## src/rtl/inference_sequencer.sv

```systemverilog
// Start/done initiator for the inference accelerator: runs a batch of back-to-back
// inferences with an optional per-run timeout and keeps latency statistics.
module inference_sequencer #(
    parameter int WIDTH  = 16,
    parameter int RUNS_W = 8
) (
    input  logic                    clk,
    input  logic                    reset,
    input  logic                    go,
    input  logic [RUNS_W-1:0]       num_runs,
    input  logic [WIDTH-1:0]        timeout_cycles,
    output logic                    start,
    input  logic                    done,
    output logic                    busy,
    output logic                    batch_done,
    output logic                    timeout_flag,
    output logic [WIDTH-1:0]        last_latency,
    output logic [WIDTH-1:0]        min_latency,
    output logic [WIDTH-1:0]        max_latency,
    output logic [WIDTH+RUNS_W-1:0] sum_latency,
    output logic [RUNS_W-1:0]       runs_completed
);

    localparam int SUM_W = WIDTH + RUNS_W;
    localparam logic [WIDTH-1:0] ALL_ONES = '1;

    typedef enum logic [2:0] {
        S_IDLE,
        S_ISSUE,
        S_WAIT,
        S_GAP,
        S_FINISH
    } state_t;

    state_t            state_q, state_d;
    logic [WIDTH-1:0]  cnt_q, cnt_d;
    logic [RUNS_W-1:0] num_runs_q, num_runs_d;
    logic [WIDTH-1:0]  timeout_q, timeout_d;
    logic              start_q, start_d;
    logic              busy_q, busy_d;
    logic              batch_done_q, batch_done_d;
    logic              timeout_flag_q, timeout_flag_d;
    logic [WIDTH-1:0]  last_q, last_d;
    logic [WIDTH-1:0]  min_q, min_d;
    logic [WIDTH-1:0]  max_q, max_d;
    logic [SUM_W-1:0]  sum_q, sum_d;
    logic [RUNS_W-1:0] runs_q, runs_d;

    logic [WIDTH-1:0]  lat;
    logic              timeout_hit;
    logic              last_run;

    // A saturated counter reports a saturated latency rather than wrapping to 0.
    assign lat         = (cnt_q == ALL_ONES) ? ALL_ONES : cnt_q + WIDTH'(1);
    assign timeout_hit = (state_q == S_WAIT) && !done && (timeout_q != '0)
                         && ((cnt_q + WIDTH'(1)) == timeout_q);
    assign last_run    = (runs_q + RUNS_W'(1)) == num_runs_q;

    always_ff @(posedge clk) begin
        if (reset) begin
            state_q        <= S_IDLE;
            cnt_q          <= '0;
            num_runs_q     <= '0;
            timeout_q      <= '0;
            start_q        <= 1'b0;
            busy_q         <= 1'b0;
            batch_done_q   <= 1'b0;
            timeout_flag_q <= 1'b0;
            last_q         <= '0;
            min_q          <= ALL_ONES;
            max_q          <= '0;
            sum_q          <= '0;
            runs_q         <= '0;
        end else begin
            state_q        <= state_d;
            cnt_q          <= cnt_d;
            num_runs_q     <= num_runs_d;
            timeout_q      <= timeout_d;
            start_q        <= start_d;
            busy_q         <= busy_d;
            batch_done_q   <= batch_done_d;
            timeout_flag_q <= timeout_flag_d;
            last_q         <= last_d;
            min_q          <= min_d;
            max_q          <= max_d;
            sum_q          <= sum_d;
            runs_q         <= runs_d;
        end
    end

    always_comb begin
        state_d = state_q;
        case (state_q)
            S_IDLE:   if (go) state_d = (num_runs == '0) ? S_FINISH : S_ISSUE;
            S_ISSUE:  state_d = S_WAIT;
            S_WAIT: begin
                if (done)             state_d = last_run ? S_FINISH : S_GAP;
                else if (timeout_hit) state_d = S_FINISH;
            end
            S_GAP:    state_d = S_ISSUE;
            S_FINISH: state_d = S_IDLE;
            default:  state_d = S_IDLE;
        endcase
    end

    // Control outputs are registered from the next state so they line up with it.
    always_comb begin
        cnt_d          = cnt_q;
        num_runs_d     = num_runs_q;
        timeout_d      = timeout_q;
        timeout_flag_d = timeout_flag_q;
        last_d         = last_q;
        min_d          = min_q;
        max_d          = max_q;
        sum_d          = sum_q;
        runs_d         = runs_q;
        case (state_q)
            S_IDLE: begin
                if (go) begin
                    num_runs_d     = num_runs;
                    timeout_d      = timeout_cycles;
                    timeout_flag_d = 1'b0;
                    last_d         = '0;
                    min_d          = ALL_ONES;
                    max_d          = '0;
                    sum_d          = '0;
                    runs_d         = '0;
                end
            end
            S_ISSUE: cnt_d = '0;
            S_WAIT: begin
                if (done) begin
                    last_d = lat;
                    if (lat < min_q) min_d = lat;
                    if (lat > max_q) max_d = lat;
                    sum_d  = sum_q + SUM_W'(lat);
                    runs_d = runs_q + RUNS_W'(1);
                end else if (timeout_hit) begin
                    timeout_flag_d = 1'b1;
                end else if (cnt_q != ALL_ONES) begin
                    cnt_d = cnt_q + WIDTH'(1);
                end
            end
            default: ;
        endcase
        start_d      = (state_d == S_ISSUE);
        busy_d       = (state_d != S_IDLE);
        batch_done_d = (state_d == S_FINISH);
    end

    assign start          = start_q;
    assign busy           = busy_q;
    assign batch_done     = batch_done_q;
    assign timeout_flag   = timeout_flag_q;
    assign last_latency   = last_q;
    assign min_latency    = min_q;
    assign max_latency    = max_q;
    assign sum_latency    = sum_q;
    assign runs_completed = runs_q;

endmodule
```

## config.mk

```make
export PLATFORM = asap7
export DESIGN_NAME = inference_sequencer
export DESIGN_NICKNAME = d
export VERILOG_FILES = /design/src/rtl/inference_sequencer.sv
export SDC_FILE = /design/constraint.sdc
export NUM_CORES = 1
export LEC_CHECK = 0
export ABC_AREA = 1
export ABC_CLOCK_PERIOD_IN_PS = 524
export BUFFER_PORTS_ARGS = -buffer_cell BUFx2_ASAP7_75t_R
export CAP_MARGIN = 20
export CORE_ASPECT_RATIO = 0.9
export CORE_MARGIN = 1.5
export CORE_UTILIZATION = 61
export CORNER = BC
export CTS_CLUSTER_DIAMETER = 5
export DETAILED_ROUTE_END_ITERATION = 10
export PLACE_DENSITY = 0.92
export SLEW_MARGIN = 20
export SYNTH_ARGS = -nofsm -noshare
export SYNTH_HDL_FRONTEND = slang
export SYNTH_SLANG_ARGS = --single-unit
```

## constraint.sdc

```tcl
# times in ps, capacitances in fF
create_clock -name clk -period 524 [get_ports clk]
set_clock_uncertainty 15 [all_clocks]
set_input_delay 26.2 -clock clk [delete_from_list [all_inputs] [get_ports clk]]
set_output_delay 26.2 -clock clk [all_outputs]
set_load 2 [all_outputs]
```

==> results.cfg <==
[hold_path]
holdCritPathClass = input port to flop
hold-path-cell-count = 5
holdCritStartpoint = timeout_cycles[11]
min_to = timeout_q[11]$_SDFFE_PP0P_

[setup_path]
crit_path_start_kind = flop
worstSetupEndpointType = flop
worstPathBufferInverterCount = 2
cp_data_arrival_time_ps = 487
reg2reg_to = min_latency[0]$_SDFFE_PP1P_
worstPathMaxFanout = 15
crit_required_ps = 561
crit_top_cell = NAND2x1
rrSetupSlack_ps = 74
cp_slowest_cell = DFFHQNx1
reg2reg_from = cnt_q[0]$_SDFFE_PP0P_
crit_family = simple AND/OR/NAND/NOR gates
path_class = flop to flop
r2r_cells = 14
max_stage_delay_ps = 63
path_cells = NOR2x2, NAND2x2, NOR2x2, NAND2x2, BUFx3, NAND2x1, XOR2x2, AND4x1, AOI21x1, NOR2x1, OAI21x1, INVx4, NAND2x1, NAND2x1

[detailed_routing]
routed_wl_um = 3400
wl_per_cell_um = 2.20
antenna_left = 0
first_pass_iters = 5
drt_iter0_markers = 212
drc = 0
avgViaCountPerCell = 7.21
vias = 11100

[final_layout]
layout-drive-gt1-share = 0.334
nNetsFinal = 1453
syn2layout_area_growth_pct = 14.9
final_cells = 1542
insertedDiodeCount = 0

[die]
rows = 53
die_area_um2 = 335
die_y_um = 17.5
die_w_um = 19.1
start_util = 0.619
ioPinCount = 112
core_um2 = 230

[synth]
synth-main-ff-cell = DFFHQNx1
ys.warnings.count = 1
async_flop_share = 0
syn_nets = 1266
yosysUniqueCellTypes = 40
ys_top_cells_by_area = DFFHQNx1 26%, NAND2x1 13%, AOI21x1 9.6%
synth.most_common_cell = NAND2x1
synth_area_leader_cell = DFFHQNx1
synth-seq-cells = 126
postSynthCellCount = 1237
ys_seq_area_frac = 0.258
avgSynthCellArea_um2 = 0.115
synth_area_um2 = 143
yosys.area.top_type_share = 0.258
yosys-top-cells-count = 215 x NAND2x1, 186 x INVx1, 131 x NOR2x1, 126 x DFFHQNx1, 117 x AOI21x1

[clocking]
htreeDepth = 4
cts_setup_buffers = 0
cts_buffers = 17
clk_latency_ps = 64
path_clk_slew_ps = 13
post_cts_resized = 0
cts_tree = done
numClockSinks = 126
clk_path_buf_depth = 2
cts_root_buf = BUFx4

[place]
io_buffer_count = 111
dp_cells = 1421
gp_congestion = 0.606
hpwlAfterDp_um = 2370

[sta]
finalHoldViolations = 0
finalSetupTns_ps = 0
setup_viol = 0
relSlewSlack = 0.523
period_minus_slack_ps = 450
tightest_slew_ps = 153
period_share = 0.859
drv_slew = 0
rsz0062_at_grt = false
max_freq_ghz = 2.22

[outcome]
status = finished clean

[pwr]
power.total_w = 0.00113
p_int_w = 0.000799
switching_share = 0.290
p_leak_nw = 110
comb_power_share = 0.207
p_per_area_mw_per_mm2 = 6870
clock_power_share = 0.429
seqPwrFrac = 0.363
ir_worst_vdd_mv = 3.26
switching_power_w = 0.000327

[global_route]
grt_usage = 0.123
grt_overflow = 0
grt_pass1_vias = 10500
grt_pass1_wl_um = 5290
grt_max_degree = 46

[job]
cap_violations = 0
-- timing repair --
action	in CTS	in global routing
hold endpoints to repair	40	0
setup endpoints to repair	0	0
hold buffers	90	0
-- power by group through the flow --
stage                     sequential [W]  clock [W]  combinational, W
after floorplan                 0.000417          0          0.000182
after global placement          0.000419          0          0.000207
after detailed placement        0.000420          0          0.000211
after CTS                       0.000409   0.000482          0.000230
after global routing            0.000410   0.000495          0.000242
final                           0.000409   0.000483          0.000234
-- final cells by class --
class	instances	area, um2
fillers	1038	66.4
clock inverters	7	0.700
flip-flops and latches	126	36.7
multi-input cells	877	93.7
inverters	190	8.40
repair buffers	212	15.8
well taps	106	3.09
clock buffers	24	5.45
-- cell families after synthesis --
group	count (synthesis)	share of synthesized area
buffers and inverters	234	0.0852
adders and majority gates	5	0.00511
xor gates and xnor gates	69	0.0776
and+or+nand+nor	497	0.334
DFF	126	0.258
AOI/OAI and AO/OA	306	0.241
-- through the flow --
step	hold WS [ps]	worst slack [ps]	utilization	instance area [um2]
global route	1.34	58.0	0.712	164
floorplan	16.8	145	-	143
CTS	0.147	81.6	0.712	164
finish	3.59	74.1	0.712	164
detailed placement	28.3	80.1	0.657	151
global placement	28.2	90.1	0.656	151
-- cell usage in the layout, fill, tap and decap left out, types with 27 or more instances in the layout --
master / instances
NAND2x1: 215
AO21x1: 27
INVx1: 186
OAI21x1: 60
AOI21x1: 117
AND2x2: 61
NOR2x1: 131
OA21x2: 68
DFFHQNx1: 126
XOR2x2: 65
BUFx2: 202
NAND3x1: 34
-- sequential cells by signal (all words and copies together) (netlist names) --
signal / cells
busy: 1
max_latency: 16
start: 1
runs_completed: 8
num_runs_q: 8
state_q: 3
sum_latency: 24
cnt_q: 16
timeout_q: 16
last_latency: 16
timeout_flag: 1
min_latency: 16
-- tightest hold or removal path, delay by kind of cell --
| family | cells | cell delay, ps |
|---|---|---|
| AO/OA/AOI/OAI | 1 | 20 |
| buffers and inverters | 4 | 47 |
-- worst max-delay path by stage --
stage / from / to / slack [ps] / cells after the start
after floorplan: cnt_q[1]$_SDFFE_PP0P_ / min_latency[11]$_SDFFE_PP1P_ / 145 / 15
after global placement: cnt_q[0]$_SDFFE_PP0P_ / min_latency[11]$_SDFFE_PP1P_ / 90 / 15
after detailed placement: cnt_q[0]$_SDFFE_PP0P_ / min_latency[8]$_SDFFE_PP1P_ / 80 / 15
after CTS: cnt_q[0]$_SDFFE_PP0P_ / min_latency[4]$_SDFFE_PP1P_ / 82 / 15
after global routing: cnt_q[0]$_SDFFE_PP0P_ / min_latency[2]$_SDFFE_PP1P_ / 58 / 15
final: cnt_q[0]$_SDFFE_PP0P_ / min_latency[0]$_SDFFE_PP1P_ / 74 / 14
-- routing by layer --
metal | GRT usage | vias to the layer above | wire [um]
M7 | 0 | - | 0
M6 | 0 | 0 | 0
M5 | 0.0285 | 0 | 94
M4 | 0.0328 | 119 | 443
M3 | 0.269 | 800 | 1760
M2 | 0.263 | 5897 | 1100
M1 | - | 4297 | -
Power figures use the tool's default switching activity.
